`src/rtl/rx_fifo_drain_ctrl_pkg.sv`:
```
// rtl/rx_fifo_drain_ctrl_pkg.sv - shared types, widths and burst-length helper for the RX drain controller
package qspi_rx_pkg;

  localparam int FIFO_DEPTH = 16;
  localparam int LVL_W      = $clog2(FIFO_DEPTH) + 1;
  localparam int TMO_W      = 16;

  typedef enum logic [1:0] {
    IDLE  = 2'd0,
    BURST = 2'd1,
    DONE  = 2'd2
  } drain_state_t;

  // Burst length actually used: 0 means a single word, anything past the FIFO depth is clipped.
  function automatic logic [LVL_W-1:0] eff_len(input logic [LVL_W-1:0] len);
    if (len == '0) begin
      eff_len = LVL_W'(1);
    end else if (len > LVL_W'(FIFO_DEPTH)) begin
      eff_len = LVL_W'(FIFO_DEPTH);
    end else begin
      eff_len = len;
    end
  endfunction

endpackage

```
`src/rtl/rx_fifo_drain_ctrl_if.sv`:
```
// rtl/rx_fifo_drain_ctrl_if.sv - FIFO read-side, CSR and DMA signals of the RX drain controller
interface rx_fifo_drain_ctrl_if;
  import qspi_rx_pkg::*;

  logic             cfg_dma_en;
  logic [LVL_W-1:0] cfg_burst_len;
  logic [TMO_W-1:0] cfg_timeout;
  logic [LVL_W-1:0] fifo_level;
  logic             fifo_empty;
  logic             csr_rd_req;
  logic             fifo_csr_re;
  logic             fifo_dma_re;
  logic             dma_req;
  logic [LVL_W-1:0] dma_len;
  logic             dma_valid;
  logic             dma_ready;
  logic             burst_done;
  logic             flush_evt;
  logic             csr_conflict;
  logic             csr_underrun;

  // Controller view: owns the FIFO read strobes and the DMA request side.
  modport master (
    input  cfg_dma_en, cfg_burst_len, cfg_timeout,
    input  fifo_level, fifo_empty, csr_rd_req, dma_ready,
    output fifo_csr_re, fifo_dma_re, dma_req, dma_len, dma_valid,
    output burst_done, flush_evt, csr_conflict, csr_underrun
  );

  // Surrounding FIFO/CSR/DMA view.
  modport slave (
    output cfg_dma_en, cfg_burst_len, cfg_timeout,
    output fifo_level, fifo_empty, csr_rd_req, dma_ready,
    input  fifo_csr_re, fifo_dma_re, dma_req, dma_len, dma_valid,
    input  burst_done, flush_evt, csr_conflict, csr_underrun
  );

endinterface

```
`src/rtl/rx_fifo_drain_ctrl_timeout.sv`:
```
// rtl/rx_fifo_drain_ctrl_timeout.sv - idle timeout counter that triggers partial-burst flushes
module rx_drain_timeout
  import qspi_rx_pkg::*;
(
  input  logic             clk,
  input  logic             rst_n,
  input  logic             i_idle,
  input  logic [LVL_W-1:0] i_level,
  input  logic [LVL_W-1:0] i_eff_len,
  input  logic [TMO_W-1:0] i_timeout,
  input  logic             i_fifo_rd,
  output logic             o_expire
);

  logic [TMO_W-1:0] r_tmo_cnt;
  logic             w_run;

  // Count only while idle holding a partial burst's worth of data.
  assign w_run = i_idle && (i_level != '0) && (i_level < i_eff_len);

  // Counter clears whenever the partial-idle condition breaks or the FIFO is read; it saturates.
  always_ff @(posedge clk or negedge rst_n) begin
    if (!rst_n) begin
      r_tmo_cnt <= '0;
    end else if (!w_run || i_fifo_rd) begin
      r_tmo_cnt <= '0;
    end else if (r_tmo_cnt != '1) begin
      r_tmo_cnt <= r_tmo_cnt + TMO_W'(1);
    end
  end

  assign o_expire = w_run && (i_timeout != '0) && (r_tmo_cnt == i_timeout - TMO_W'(1));

endmodule

```
`src/rtl/rx_fifo_drain_ctrl.sv`:
```
// rtl/rx_fifo_drain_ctrl.sv - arbitrates the RX FIFO read port between CSR reads and DMA bursts
module rx_fifo_drain_ctrl
  import qspi_rx_pkg::*;
(
  input  logic              clk,
  input  logic              rst_n,
  rx_fifo_drain_ctrl_if.master bus
);

  drain_state_t     r_state;
  drain_state_t     w_next_state;
  logic             r_dma_req;
  logic [LVL_W-1:0] r_dma_len;
  logic [LVL_W-1:0] r_beats_left;
  logic             r_flush_evt;

  logic [LVL_W-1:0] w_eff_len;
  logic             w_idle;
  logic             w_busy;
  logic             w_expire;
  logic             w_launch_norm;
  logic             w_launch_flush;
  logic             w_dma_valid;
  logic             w_beat;
  logic             w_csr_re;

  assign w_eff_len = eff_len(bus.cfg_burst_len);
  assign w_idle    = (r_state == IDLE);
  assign w_busy    = !w_idle;

  // CSR reads are served only while idle; a pending read also suppresses any launch this cycle.
  assign w_csr_re       = w_idle && bus.csr_rd_req && !bus.fifo_empty;
  assign w_launch_norm  = w_idle && bus.cfg_dma_en && !bus.csr_rd_req && (bus.fifo_level >= w_eff_len);
  assign w_launch_flush = w_idle && bus.cfg_dma_en && !bus.csr_rd_req && w_expire;

  assign w_dma_valid = (r_state == BURST) && !bus.fifo_empty && bus.cfg_dma_en && (r_beats_left != '0);
  assign w_beat      = w_dma_valid && bus.dma_ready;

  rx_drain_timeout u_timeout (
    .clk       (clk),
    .rst_n     (rst_n),
    .i_idle    (w_idle),
    .i_level   (bus.fifo_level),
    .i_eff_len (w_eff_len),
    .i_timeout (bus.cfg_timeout),
    .i_fifo_rd (w_csr_re || w_beat),
    .o_expire  (w_expire)
  );

  // State register.
  always_ff @(posedge clk or negedge rst_n) begin
    if (!rst_n) begin
      r_state <= IDLE;
    end else begin
      r_state <= w_next_state;
    end
  end

  // Next-state: launch from idle, finish on the final beat, abort if DMA mode is withdrawn.
  always_comb begin
    w_next_state = r_state;
    case (r_state)
      IDLE: begin
        if (w_launch_norm || w_launch_flush) begin
          w_next_state = BURST;
        end
      end
      BURST: begin
        if (!bus.cfg_dma_en) begin
          w_next_state = IDLE;
        end else if (w_beat && (r_beats_left == LVL_W'(1))) begin
          w_next_state = DONE;
        end
      end
      DONE: begin
        w_next_state = IDLE;
      end
      default: begin
        w_next_state = IDLE;
      end
    endcase
  end

  // Burst bookkeeping: length latch on launch, beat countdown, registered request and flush pulse.
  always_ff @(posedge clk or negedge rst_n) begin
    if (!rst_n) begin
      r_dma_req    <= 1'b0;
      r_dma_len    <= '0;
      r_beats_left <= '0;
      r_flush_evt  <= 1'b0;
    end else begin
      r_dma_req   <= (w_next_state == BURST);
      r_flush_evt <= w_launch_flush;
      if (w_launch_norm) begin
        r_dma_len    <= w_eff_len;
        r_beats_left <= w_eff_len;
      end else if (w_launch_flush) begin
        r_dma_len    <= bus.fifo_level;
        r_beats_left <= bus.fifo_level;
      end else if ((r_state == BURST) && !bus.cfg_dma_en) begin
        r_beats_left <= '0;
      end else if (w_beat && (r_beats_left != '0)) begin
        r_beats_left <= r_beats_left - LVL_W'(1);
      end
    end
  end

  assign bus.fifo_csr_re  = w_csr_re;
  assign bus.fifo_dma_re  = w_beat;
  assign bus.dma_req      = r_dma_req;
  assign bus.dma_len      = r_dma_len;
  assign bus.dma_valid    = w_dma_valid;
  assign bus.burst_done   = (r_state == DONE);
  assign bus.flush_evt    = r_flush_evt;
  assign bus.csr_conflict = w_busy && bus.csr_rd_req;
  assign bus.csr_underrun = w_idle && bus.csr_rd_req && bus.fifo_empty;

endmodule

```
`src/flat_wrapper.sv`:
```
// flat-port wrapper written by rule: the top's interface ports become plain ports
module rx_fifo_drain_ctrl_flat import qspi_rx_pkg::*;
  (clk, rst_n, bus_cfg_dma_en, bus_cfg_burst_len, bus_cfg_timeout, bus_fifo_level, bus_fifo_empty, bus_csr_rd_req, bus_dma_ready, bus_fifo_csr_re, bus_fifo_dma_re, bus_dma_req, bus_dma_len, bus_dma_valid, bus_burst_done, bus_flush_evt, bus_csr_conflict, bus_csr_underrun);
  rx_fifo_drain_ctrl_if bus_i ();
  input  logic clk;
  input  logic rst_n;
  input wire logic [$bits(bus_i.cfg_dma_en)-1:0] bus_cfg_dma_en;
  input wire logic [$bits(bus_i.cfg_burst_len)-1:0] bus_cfg_burst_len;
  input wire logic [$bits(bus_i.cfg_timeout)-1:0] bus_cfg_timeout;
  input wire logic [$bits(bus_i.fifo_level)-1:0] bus_fifo_level;
  input wire logic [$bits(bus_i.fifo_empty)-1:0] bus_fifo_empty;
  input wire logic [$bits(bus_i.csr_rd_req)-1:0] bus_csr_rd_req;
  input wire logic [$bits(bus_i.dma_ready)-1:0] bus_dma_ready;
  output wire logic [$bits(bus_i.fifo_csr_re)-1:0] bus_fifo_csr_re;
  output wire logic [$bits(bus_i.fifo_dma_re)-1:0] bus_fifo_dma_re;
  output wire logic [$bits(bus_i.dma_req)-1:0] bus_dma_req;
  output wire logic [$bits(bus_i.dma_len)-1:0] bus_dma_len;
  output wire logic [$bits(bus_i.dma_valid)-1:0] bus_dma_valid;
  output wire logic [$bits(bus_i.burst_done)-1:0] bus_burst_done;
  output wire logic [$bits(bus_i.flush_evt)-1:0] bus_flush_evt;
  output wire logic [$bits(bus_i.csr_conflict)-1:0] bus_csr_conflict;
  output wire logic [$bits(bus_i.csr_underrun)-1:0] bus_csr_underrun;
  assign bus_i.cfg_dma_en = bus_cfg_dma_en;
  assign bus_i.cfg_burst_len = bus_cfg_burst_len;
  assign bus_i.cfg_timeout = bus_cfg_timeout;
  assign bus_i.fifo_level = bus_fifo_level;
  assign bus_i.fifo_empty = bus_fifo_empty;
  assign bus_i.csr_rd_req = bus_csr_rd_req;
  assign bus_i.dma_ready = bus_dma_ready;
  assign bus_fifo_csr_re = bus_i.fifo_csr_re;
  assign bus_fifo_dma_re = bus_i.fifo_dma_re;
  assign bus_dma_req = bus_i.dma_req;
  assign bus_dma_len = bus_i.dma_len;
  assign bus_dma_valid = bus_i.dma_valid;
  assign bus_burst_done = bus_i.burst_done;
  assign bus_flush_evt = bus_i.flush_evt;
  assign bus_csr_conflict = bus_i.csr_conflict;
  assign bus_csr_underrun = bus_i.csr_underrun;
  rx_fifo_drain_ctrl u_core (.clk(clk), .rst_n(rst_n), .bus(bus_i));
endmodule
```
`config.mk`:
```
export PLATFORM = asap7
export DESIGN_NAME = rx_fifo_drain_ctrl_flat
export DESIGN_NICKNAME = d
export VERILOG_FILES = /design/src/rtl/rx_fifo_drain_ctrl_pkg.sv /design/src/rtl/rx_fifo_drain_ctrl_if.sv /design/src/rtl/rx_fifo_drain_ctrl_timeout.sv /design/src/rtl/rx_fifo_drain_ctrl.sv /design/src/flat_wrapper.sv
export SDC_FILE = /design/constraint.sdc
export NUM_CORES = 1
export LEC_CHECK = 0
export ABC_AREA = 1
export BUFFER_PORTS_ARGS = -buffer_cell BUFx2_ASAP7_75t_R
export CAP_MARGIN = 5
export CELL_PAD_IN_SITES_DETAIL_PLACEMENT = 1
export CELL_PAD_IN_SITES_GLOBAL_PLACEMENT = 2
export CORE_UTILIZATION = 41
export CORNER = BC
export CTS_CLUSTER_DIAMETER = 50
export DETAILED_ROUTE_END_ITERATION = 12
export PLACE_DENSITY = 0.86
export SYNTH_ARGS = -nofsm -noshare
export SYNTH_HDL_FRONTEND = slang
export SYNTH_HIERARCHICAL = 1
export SYNTH_MINIMUM_KEEP_SIZE = 0
export SYNTH_SLANG_ARGS = --single-unit
export TNS_END_PERCENT = 5
```
`constraint.sdc`:
```
# times in ps, capacitances in fF
create_clock -name clk -period 550 [get_ports clk]
set_clock_uncertainty 15 [all_clocks]
set_input_delay 55 -clock clk [delete_from_list [all_inputs] [get_ports clk]]
set_output_delay 55 -clock clk [all_outputs]
set_load 1 [all_outputs]
```
==> results.py, run 1 <==
metrics = {
    "cts": {
        "clk_pin_slew_ps": 23,
        "cts.sink_count": 29,
        "cts_tree": "built",
        "numCtsBuffers": 5,
        "postCtsSetupRepairBufs": 0,
        "h-tree-depth": 2,
        "insertion_delay_ps": 38,
        "clk_path_buf_depth": 2,
        "post_cts_resized": 0,
        "root_buffer": "BUFx2",
        "hold_buffers": 0,
    },
    "timing": {
        "fin_tns_setup_ps": 0,
        "fmax_mhz": 2930,
        "finalHoldViolCount": 0,
        "setup_viol_count_final": 0,
        "rsz0062_at_grt": "no",
        "final.min_clock_period_ps": 341.4,
        "slew_violations": 0,
        "worst_slack_ps": 208.7,
        "worst_pin_slew_ps": 105.0,
        "period_share": 0.6206,
        "slew_headroom": 0.6719,
        "holdWs_ps": 12.44,
    },
    "route": {
        "dr_wl_m4_um": 42,
        "detail_route.iter0.violations": 42,
        "wire_per_inst_um": 1.579,
        "wl_m2_um": 302,
        "drc": 0,
        "avgViaCountPerCell": 5.806,
        "m3WireLength_um": 454,
        "num_vias": 3019,
        "detail-route-antenna-nets": 0,
        "wl_um": 821,
        "drtPass1Iterations": 2,
    },
    "worst_setup_path": {
        "path_max_fanout": 6,
        "cpMaxStageDelayCell": "AND2x4",
        "endpoint": "u_core/r_beats_left[2]$_DFFE_PN0P_",
        "timing.rr.start": "u_core/u_timeout/r_tmo_cnt[1]$_DFFE_PN0P_",
        "cp-end-kind": "flip-flop",
        "crit_chain": "BUFx2 -> NOR2x2 -> NAND2x2 -> NOR2x2 -> AND2x4 -> NAND3x2 -> NOR2x1 -> NOR2x1 -> NAND2x1 -> NAND2x2 -> NOR3x2 -> NAND2x1 -> NAND2x2 -> INVx3 -> OAI21x1 -> INVx3 -> NAND2x1 -> INVx4 -> NAND2x1 -> NAND2x1",
        "startpoint_type": "input pin",
        "reg2reg_depth": 18,
        "crit_top_cell": "NAND2x1",
        "crit_path_max_incr_delay_ps": 23,
        "arrival_ps": 351,
        "setup.worst_path.start": "bus_cfg_timeout[0]",
        "critical_path_required_ps": 560,
        "rr_endpoint": "u_core/r_beats_left[2]$_DFFE_PN0P_",
        "r2r_slack_ps": 223,
        "path_class": "in2reg",
    },
    "finish": {
        "drive_gt1_frac": 0.2793,
        "layout_commonest_cell": "NAND2x1",
        "fin_util": 0.4820,
        "nFillCells": 775,
        "layout.nets": 475,
        "layout_common_cells": "63 x NAND2x1, 58 x NOR2x1, 52 x INVx1",
        "syn_to_final_growth_pct": 14.29,
        "diodes": 0,
    },
    "logic_synthesis": {
        "async_reset_ff_frac": 1.000,
        "synth_seq_cells": 29,
        "yosysWarningCount": 34,
        "synth_top_area_cell": "DFFASRHQNx1",
        "ys_types": 35,
        "synth_top_area_frac": 0.2438,
        "ys.flop_type": "DFFASRHQNx1",
        "syn_inst": 372,
        "syn_avg_cell_area_sq_um": 0.1212,
        "ys_seq_area_frac": 0.2438,
        "syn_area_sq_um": 45.10,
        "synth_area_leaders": "DFFASRHQNx1 24%, NAND2x1 12%, NOR2x1 11%, XOR2x2 8.5%, OAI21x1 5.7%",
    },
    "power_and_ir_drop": {
        "p_total_uw": 268.1,
        "ir_drop_uv": 1908,
        "p_per_area_nw_per_um2": 5201,
        "p_leak_nw": 28.21,
    },
    "placement": {
        "gp_congestion": 0.5462,
        "port-buffer-count": 44,
        "pre_cts_ws_ps": 171.9,
        "dp_hpwl_um": 708.9,
    },
    "floorplan": {
        "core_sq_um": 106.9,
        "io_pins": 45,
        "fp.dieArea_sq_um": 155.9,
        "dieWidth_um": 12.49,
        "initial_core_util": 0.4217,
        "die_h_um": 12.49,
        "rows": 38,
    },
    "global_routing": {
        "grt_first_pass_wirelength_um": 1402,
        "track_usage": 0.06941,
        "grt_max_degree": 30,
        "overflow": 0,
        "grt_pass1_vias": 3179,
    },
    "run_status": {
        "status": "finished, final reports clean",
    },
    "hold_path": {
        "holdCritPathClass": "in2async",
    },
    "run": {
        "cap_violations": 0,
    },
}
metal layers:
metal	share of wire	up-vias	global-route usage
M7	0	-	0
M6	0	0	0
M2	0.37	1642	0.1421
M4	0.051	32	0.01675
M3	0.55	82	0.1582
M5	0.027	0	0.01651
M1	-	1263	-
cell usage after synthesis (8+ instances only):
| master | instances |
|---|---|
| XOR2x2 | 24 |
| NOR2x1 | 58 |
| NAND3x1 | 9 |
| NOR3x1 | 8 |
| AOI21x1 | 17 |
| XNOR2x2 | 8 |
| AND3x1 | 10 |
| AO21x1 | 15 |
| DFFASRHQNx1 | 29 |
| NAND2x1 | 63 |
| OAI21x1 | 22 |
| AND2x2 | 12 |
| INVx1 | 52 |
per-stage QoR:
stage	instances	area (sq um)
2_1_floorplan	399	46.28
3_3_place_gp	512	50.84
3_5_place_dp	512	50.84
4_1_cts	520	51.54
5_1_grt	520	51.54
6_report	520	51.54
worst max-delay path: cells and delay by family:
family                 cells  cell delay (ps)
buffers and inverters      4               51
AND/OR/NAND/NOR           15              220
AO/OA/AOI/OAI              1               17
worst min-delay path by stage:
stage | start | to | slack [ps] | cells after the start
after floorplan | rst_n | u_core/bus.dma_len[0]$_DFFE_PN0P_ | 23 | 0
after global placement | u_core/u_timeout/r_tmo_cnt[15]$_DFFE_PN0P_ | u_core/u_timeout/r_tmo_cnt[15]$_DFFE_PN0P_ | 31 | 1
after detailed placement | u_core/u_timeout/r_tmo_cnt[15]$_DFFE_PN0P_ | u_core/u_timeout/r_tmo_cnt[15]$_DFFE_PN0P_ | 31 | 1
after CTS | rst_n | u_core/u_timeout/r_tmo_cnt[15]$_DFFE_PN0P_ | 14 | 1
after global routing | rst_n | u_core/u_timeout/r_tmo_cnt[15]$_DFFE_PN0P_ | 12 | 1
final | rst_n | u_core/u_timeout/r_tmo_cnt[15]$_DFFE_PN0P_ | 12 | 1
power by group:
group          internal (mW)  switching (mW)
registers             0.0681         0.00957
logic                 0.0602          0.0761
clock network         0.0225          0.0316
logic make-up after synthesis:
group / share of synthesized area
compound gates: 0.1520
xor+xnor: 0.1138
buf+inv: 0.08050
simple gates: 0.4080
other cells: 0.001940
flops: 0.2438
sequential cells by signal, indices dropped and copies added, names as in the netlist:
signal / flops
u_core/r_beats_left: 5
u_core/r_state: 2
u_core/bus.dma_len: 5
u_core/u_timeout/r_tmo_cnt: 16
u_core/bus.flush_evt: 1
cell type report:
class	instances	area, sq um	area share
multi-input combinational	276	30.38	0.5895
clock buffer	6	0.5395	0.01047
tap	76	2.216	0.04300
sequential	29	10.99	0.2133
clock inverter	2	0.1604	0.003112
inverter	58	2.770	0.05375
tie	29	1.268	0.02461
timing repair buffer	44	3.208	0.06223
Note: power is estimated with default switching activity, not from simulation.
==> inputs of run 2 (changes only) <==
- CORE_UTILIZATION: 41 -> 34
- PLACE_DENSITY: 0.86 -> 0.76
- clock period: 550 -> 293 ps (I/O delays scaled with it)
==> results.py, run 2 (synthesis results as in run 1) <==
metrics = {
    "route": {
        "wl_m2_um": 373,
        "m3WireLength_um": 482,
        "wl_um": 913,
        "drtPass1Iterations": 3,
        "detail-route-antenna-nets": 0,
        "wire_per_inst_um": 1.577,
        "drc": 0,
        "avgViaCountPerCell": 5.575,
        "num_vias": 3228,
        "detail_route.iter0.violations": 38,
        "dr_wl_m4_um": 38,
    },
    "finish": {
        "syn_to_final_growth_pct": 26.22,
        "drive_gt1_frac": 0.3596,
        "layout_commonest_cell": "NAND2x1",
        "largest-register": "u_core/u_timeout/r_tmo_cnt",
        "fin_area_sq_um": 56.92,
        "layout_common_cells": "61 x NAND2x1, 58 x NOR2x1, 51 x INVx1",
        "nFillCells": 922,
        "regArea_sq_um": 10.99,
        "multi_input_area_sq_um": 30.50,
        "largest_reg_flops": 16,
        "diodes": 0,
        "layout.nets": 526,
    },
    "power_and_ir_drop": {
        "ir_drop_uv": 3619,
        "p_leak_nw": 33.96,
        "p_total_uw": 568.4,
        "p_per_area_nw_per_um2": 9986,
    },
    "placement": {
        "port-buffer-count": 44,
        "pre_cts_ws_ps": -18.54,
        "dp_hpwl_um": 790.7,
        "gp_congestion": 0.5112,
        "dpl_cell_area_sq_um": 55.74,
    },
    "timing": {
        "rsz0062_at_grt": "yes",
        "slew_violations": 0,
        "fmax_mhz": 3497,
        "slew_headroom": 0.6889,
        "worst_slack_ps": 7.046,
        "final.min_clock_period_ps": 286.0,
        "fin_tns_setup_ps": 0,
        "setup_viol_count_final": 0,
        "worst_pin_slew_ps": 99.56,
        "period_share": 0.9760,
        "finalHoldViolCount": 0,
    },
    "run": {
        "cap_violations": 0,
    },
    "global_routing": {
        "track_usage": 0.06632,
        "grt_first_pass_wirelength_um": 1565,
        "grt_pass1_vias": 3473,
        "grt_max_degree": 30,
        "overflow": 0,
    },
    "cts": {
        "clk_path_buf_depth": 2,
        "cts_tree": "built",
        "h-tree-depth": 2,
        "numCtsBuffers": 5,
        "insertion_delay_ps": 40,
        "clk_pin_slew_ps": 15,
        "cts.sink_count": 29,
        "root_buffer": "BUFx4",
    },
    "floorplan": {
        "dieWidth_um": 13.52,
        "die_h_um": 13.52,
        "fp.dieArea_sq_um": 182.7,
        "rows": 42,
        "core_sq_um": 129.8,
        "io_pins": 45,
        "initial_core_util": 0.3474,
    },
    "worst_setup_path": {
        "path_max_fanout": 3,
        "cp-end-kind": "flip-flop",
        "startpoint_type": "flip-flop",
        "critical_path_required_ps": 314,
        "path_class": "reg2reg",
        "arrival_ps": 307,
    },
    "run_status": {
        "status": "finished, final reports clean",
    },
    "hold_path": {
        "holdCritPathClass": "in2async",
    },
}
## run 2: through the flow
stage	instances	hold slack, ps	util
floorplan	399	-2.604	-
global placement	570	31.11	0.4294
detailed placement	570	31.70	0.4294
CTS	579	2.291	0.4383
global route	579	3.200	0.4385
finish	579	1.128	0.4385
## run 2: final timing paths
path,depth (start not counted),start,end,slack [ps]
setup / recovery,18,u_core/u_timeout/r_tmo_cnt[6]$_DFFE_PN0P_,u_core/r_beats_left[0]$_DFFE_PN0P_,7
hold / removal,2,rst_n,u_core/r_beats_left[0]$_DFFE_PN0P_,1
setup reg to reg,18,u_core/u_timeout/r_tmo_cnt[6]$_DFFE_PN0P_,u_core/r_beats_left[0]$_DFFE_PN0P_,7
hold reg to reg,1,u_core/u_timeout/r_tmo_cnt[14]$_DFFE_PN0P_,u_core/u_timeout/r_tmo_cnt[14]$_DFFE_PN0P_,32
max in group asynchronous,2,rst_n,u_core/u_timeout/r_tmo_cnt[4]$_DFFE_PN0P_,242
min in group clk,4,bus_cfg_dma_en,u_core/r_state[0]$_DFF_PN0_,3
## run 2: area by class of cell
type	instances	share of cell area
Sequential cell	29	0.1931
Tap cell	84	0.04303
Tie cell	29	0.02228
Clock buffer	8	0.01921
Timing Repair Buffer	95	0.1376
Inverter	58	0.04892
Multi-Input combinational cell	276	0.5359
## run 2: what timing repair did
item / CTS / global route
hold buffers: 1 / 0
gates resized for setup: 0 / 1
setup endpoints to repair: 0 / 9
hold endpoints to repair: 29 / 0
setup buffers: 0 / 0
## run 2: report_power, final
part           leakage (nW)  switching (mW)  total [mW]  internal (mW)
Sequential             3.02          0.0176       0.146          0.129
Clock                 0.913          0.0543       0.148         0.0940
Combinational          30.0           0.148       0.274          0.125
Total                  34.0           0.220       0.568          0.348
## run 2: critical path: stages (launching register included)
cell	delay, ps
DFFASRHQNx1	45
XNOR2x2	29
NOR2x1	10
NOR2x1	11
AOI21x1	11
NOR2x1	9
NAND2x1	10
NOR3x1	10
NAND2x1	18
NOR3x2	12
NAND2x2	14
NAND2x2	10
INVx3	7
OAI21x1	12
BUFx3	19
NAND2x1	10
NOR2x1	9
NOR2x1	11
NAND2x1	7
## run 2: per-layer routing
metal,track usage,share of wire
M2,0.1407,0.41
M3,0.1499,0.53
M4,0.01590,0.042
M5,0.01223,0.021
M6,0,0
M7,0,0
==> inputs of run 3 (changes only) <==
- CORE_UTILIZATION: 34 -> 35
- CTS_BUF_LIST: unset -> BUFx8_ASAP7_75t_R
- PLACE_DENSITY: 0.76 -> 0.78
==> results.py, run 3 (synthesis results as in run 1) <==
metrics = {
    "run_status": {
        "status": "finished, final reports clean",
    },
    "hold_path": {
        "holdCritPathClass": "in2async",
    },
    "power_and_ir_drop": {
        "power_frac_seq": 0.263,
        "power.share.switching": 0.3990,
        "clkPwrFrac": 0.244,
        "power.internal_uw": 335.1,
        "p_leak_nw": 33.84,
        "ir_drop_uv": 3098,
        "p_total_uw": 557.7,
        "p_per_area_nw_per_um2": 9825,
        "switching_power_uw": 222.5,
        "combPwrFrac": 0.494,
    },
    "floorplan": {
        "dieWidth_um": 13.35,
        "io_pins": 45,
        "core_sq_um": 124.9,
        "initial_core_util": 0.3610,
        "rows": 41,
        "die_h_um": 13.35,
        "fp.dieArea_sq_um": 178.2,
    },
    "worst_setup_path": {
        "cpMaxStageDelayCell": "DFFASRHQNx1",
        "critical_path_required_ps": 300,
        "cp-end-kind": "flip-flop",
        "path_max_fanout": 3,
        "path_class": "reg2reg",
        "arrival_ps": 293,
        "crit_top_cell": "NOR2x1",
        "startpoint_type": "flip-flop",
        "cp_num_buf_inv": 2,
        "critical_path.top_delay_family": "simple AND/OR/NAND/NOR gates",
        "crit_chain": "XNOR2x2 -> NOR2x1 -> NOR2x1 -> AOI21x1 -> NOR2x1 -> NAND2x1 -> NOR3x1 -> NAND2x1 -> NOR3x2 -> NAND2x2 -> NAND2x2 -> INVx3 -> OAI21x1 -> INVx3 -> NOR2x1 -> NOR2x1 -> NOR2x1 -> NOR2x1",
        "crit_path_max_incr_delay_ps": 44,
    },
    "finish": {
        "layout.nets": 527,
        "largest_reg_flops": 16,
        "syn_to_final_growth_pct": 25.86,
        "layout_commonest_cell": "NAND2x1",
        "diodes": 0,
        "largest-register": "u_core/u_timeout/r_tmo_cnt",
        "layout_common_cells": "61 x NAND2x1, 58 x NOR2x1, 53 x INVx1",
        "fin_util": 0.4543,
        "drive_gt1_frac": 0.3569,
    },
    "placement": {
        "pre_cts_ws_ps": -16.67,
        "gp_congestion": 0.5017,
        "dp_hpwl_um": 762.6,
        "port-buffer-count": 44,
    },
    "global_routing": {
        "grt_first_pass_wirelength_um": 1507,
        "track_usage": 0.06398,
        "grt_pass1_vias": 3420,
        "overflow": 0,
        "grt_max_degree": 30,
    },
    "timing": {
        "setup_viol_count_final": 0,
        "period_share": 0.9794,
        "slew_violations": 0,
        "rsz0062_at_grt": "yes",
        "worst_pin_slew_ps": 111.4,
        "slew_headroom": 0.6518,
        "finalHoldViolCount": 0,
        "holdWs_ps": 4.150,
        "worst_slack_ps": 6.049,
        "fmax_mhz": 3485,
        "final.min_clock_period_ps": 287.0,
    },
    "route": {
        "m3WireLength_um": 470,
        "detail-route-antenna-nets": 0,
        "top_layer": "M5",
        "wl_um": 887,
        "wire_per_inst_um": 1.535,
        "num_vias": 3185,
        "wl_m2_um": 357,
        "avgViaCountPerCell": 5.510,
        "detail_route.iter0.violations": 32,
        "drc": 0,
        "drtPass1Iterations": 3,
        "dr_wl_m4_um": 37,
    },
    "cts": {
        "post_cts_resized": 0,
        "cts.sink_count": 29,
        "h-tree-depth": 2,
        "clk_pin_slew_ps": 10,
        "root_buffer": "BUFx8",
        "clk_path_buf_depth": 2,
        "numCtsBuffers": 5,
        "cts_tree": "built",
        "insertion_delay_ps": 36,
    },
    "run": {
        "cap_violations": 0,
    },
}
==> run 3: changes by cell type in the layout (fill, tap and decap cells not counted), moves of 2 or more <==
cell	previous run	this run
BUFx8	2	5
BUFx6f	3	1
INVx1	51	53
BUFx3	47	50
BUFx4	5	0
==> run 3: timing repair <==
item | CTS | global route
hold buffers | 1 | 0
hold endpoints to repair | 26 | 0
setup buffers | 0 | 2
setup endpoints to repair | 0 | 9
==> run 3: path summary, 6_finish.rpt <==
| check | from | endpoint | slack, ps | cells after the start |
|---|---|---|---|---|
| setup / recovery | u_core/u_timeout/r_tmo_cnt[6]$_DFFE_PN0P_ | u_core/r_beats_left[3]$_DFFE_PN0P_ | 6 | 18 |
| hold / removal | rst_n | u_core/bus.flush_evt$_DFF_PN0_ | 4 | 2 |
| setup reg to reg | u_core/u_timeout/r_tmo_cnt[6]$_DFFE_PN0P_ | u_core/r_beats_left[3]$_DFFE_PN0P_ | 6 | 18 |
| hold reg to reg | u_core/u_timeout/r_tmo_cnt[15]$_DFFE_PN0P_ | u_core/u_timeout/r_tmo_cnt[15]$_DFFE_PN0P_ | 31 | 1 |
| max in group asynchronous | rst_n | u_core/bus.dma_len[0]$_DFFE_PN0P_ | 235 | 2 |
| min in group clk | bus_cfg_dma_en | u_core/r_state[0]$_DFF_PN0_ | 9 | 4 |
==> run 3: stage by stage <==
stage / std cells / TNS (ps) / instance area [sq um]
after global routing: 578 / -18.78 / 56.76
after CTS: 576 / 0 / 56.59
after global placement: 567 / -134.9 / 55.48
after detailed placement: 567 / -144.3 / 55.48
after floorplan: 399 / -74.25 / 46.63
final: 578 / 0 / 56.76
==> run 3: area by class of cell <==
| class | instances | area (sq um) |
|---|---|---|
| multi-input cells | 276 | 30.50 |
| fillers | 904 | 68.18 |
| inverters | 58 | 2.770 |
| clock buffers | 5 | 0.8748 |
| well taps | 82 | 2.391 |
| tie cells | 29 | 1.268 |
| clock inverters | 3 | 0.1604 |
| repair buffers | 96 | 7.800 |
| flip-flops and latches | 29 | 10.99 |
==> run 3: metal layers <==
metal  vias to the layer above  GRT usage
M1                        1367          -
M2                        1707     0.1349
M3                          83     0.1425
M4                          28    0.01589
M5                           0    0.01554
M6                           0          0
M7                           -          0
==> run 3: power by group through the flow <==
stage | Combinational [mW] | Clock (mW) | Sequential [mW]
detailed placement | 0.276 | 0 | 0.148
CTS | 0.277 | 0.138 | 0.147
global placement | 0.273 | 0 | 0.148
floorplan | 0.217 | 0 | 0.147
global route | 0.290 | 0.142 | 0.148
finish | 0.275 | 0.136 | 0.146
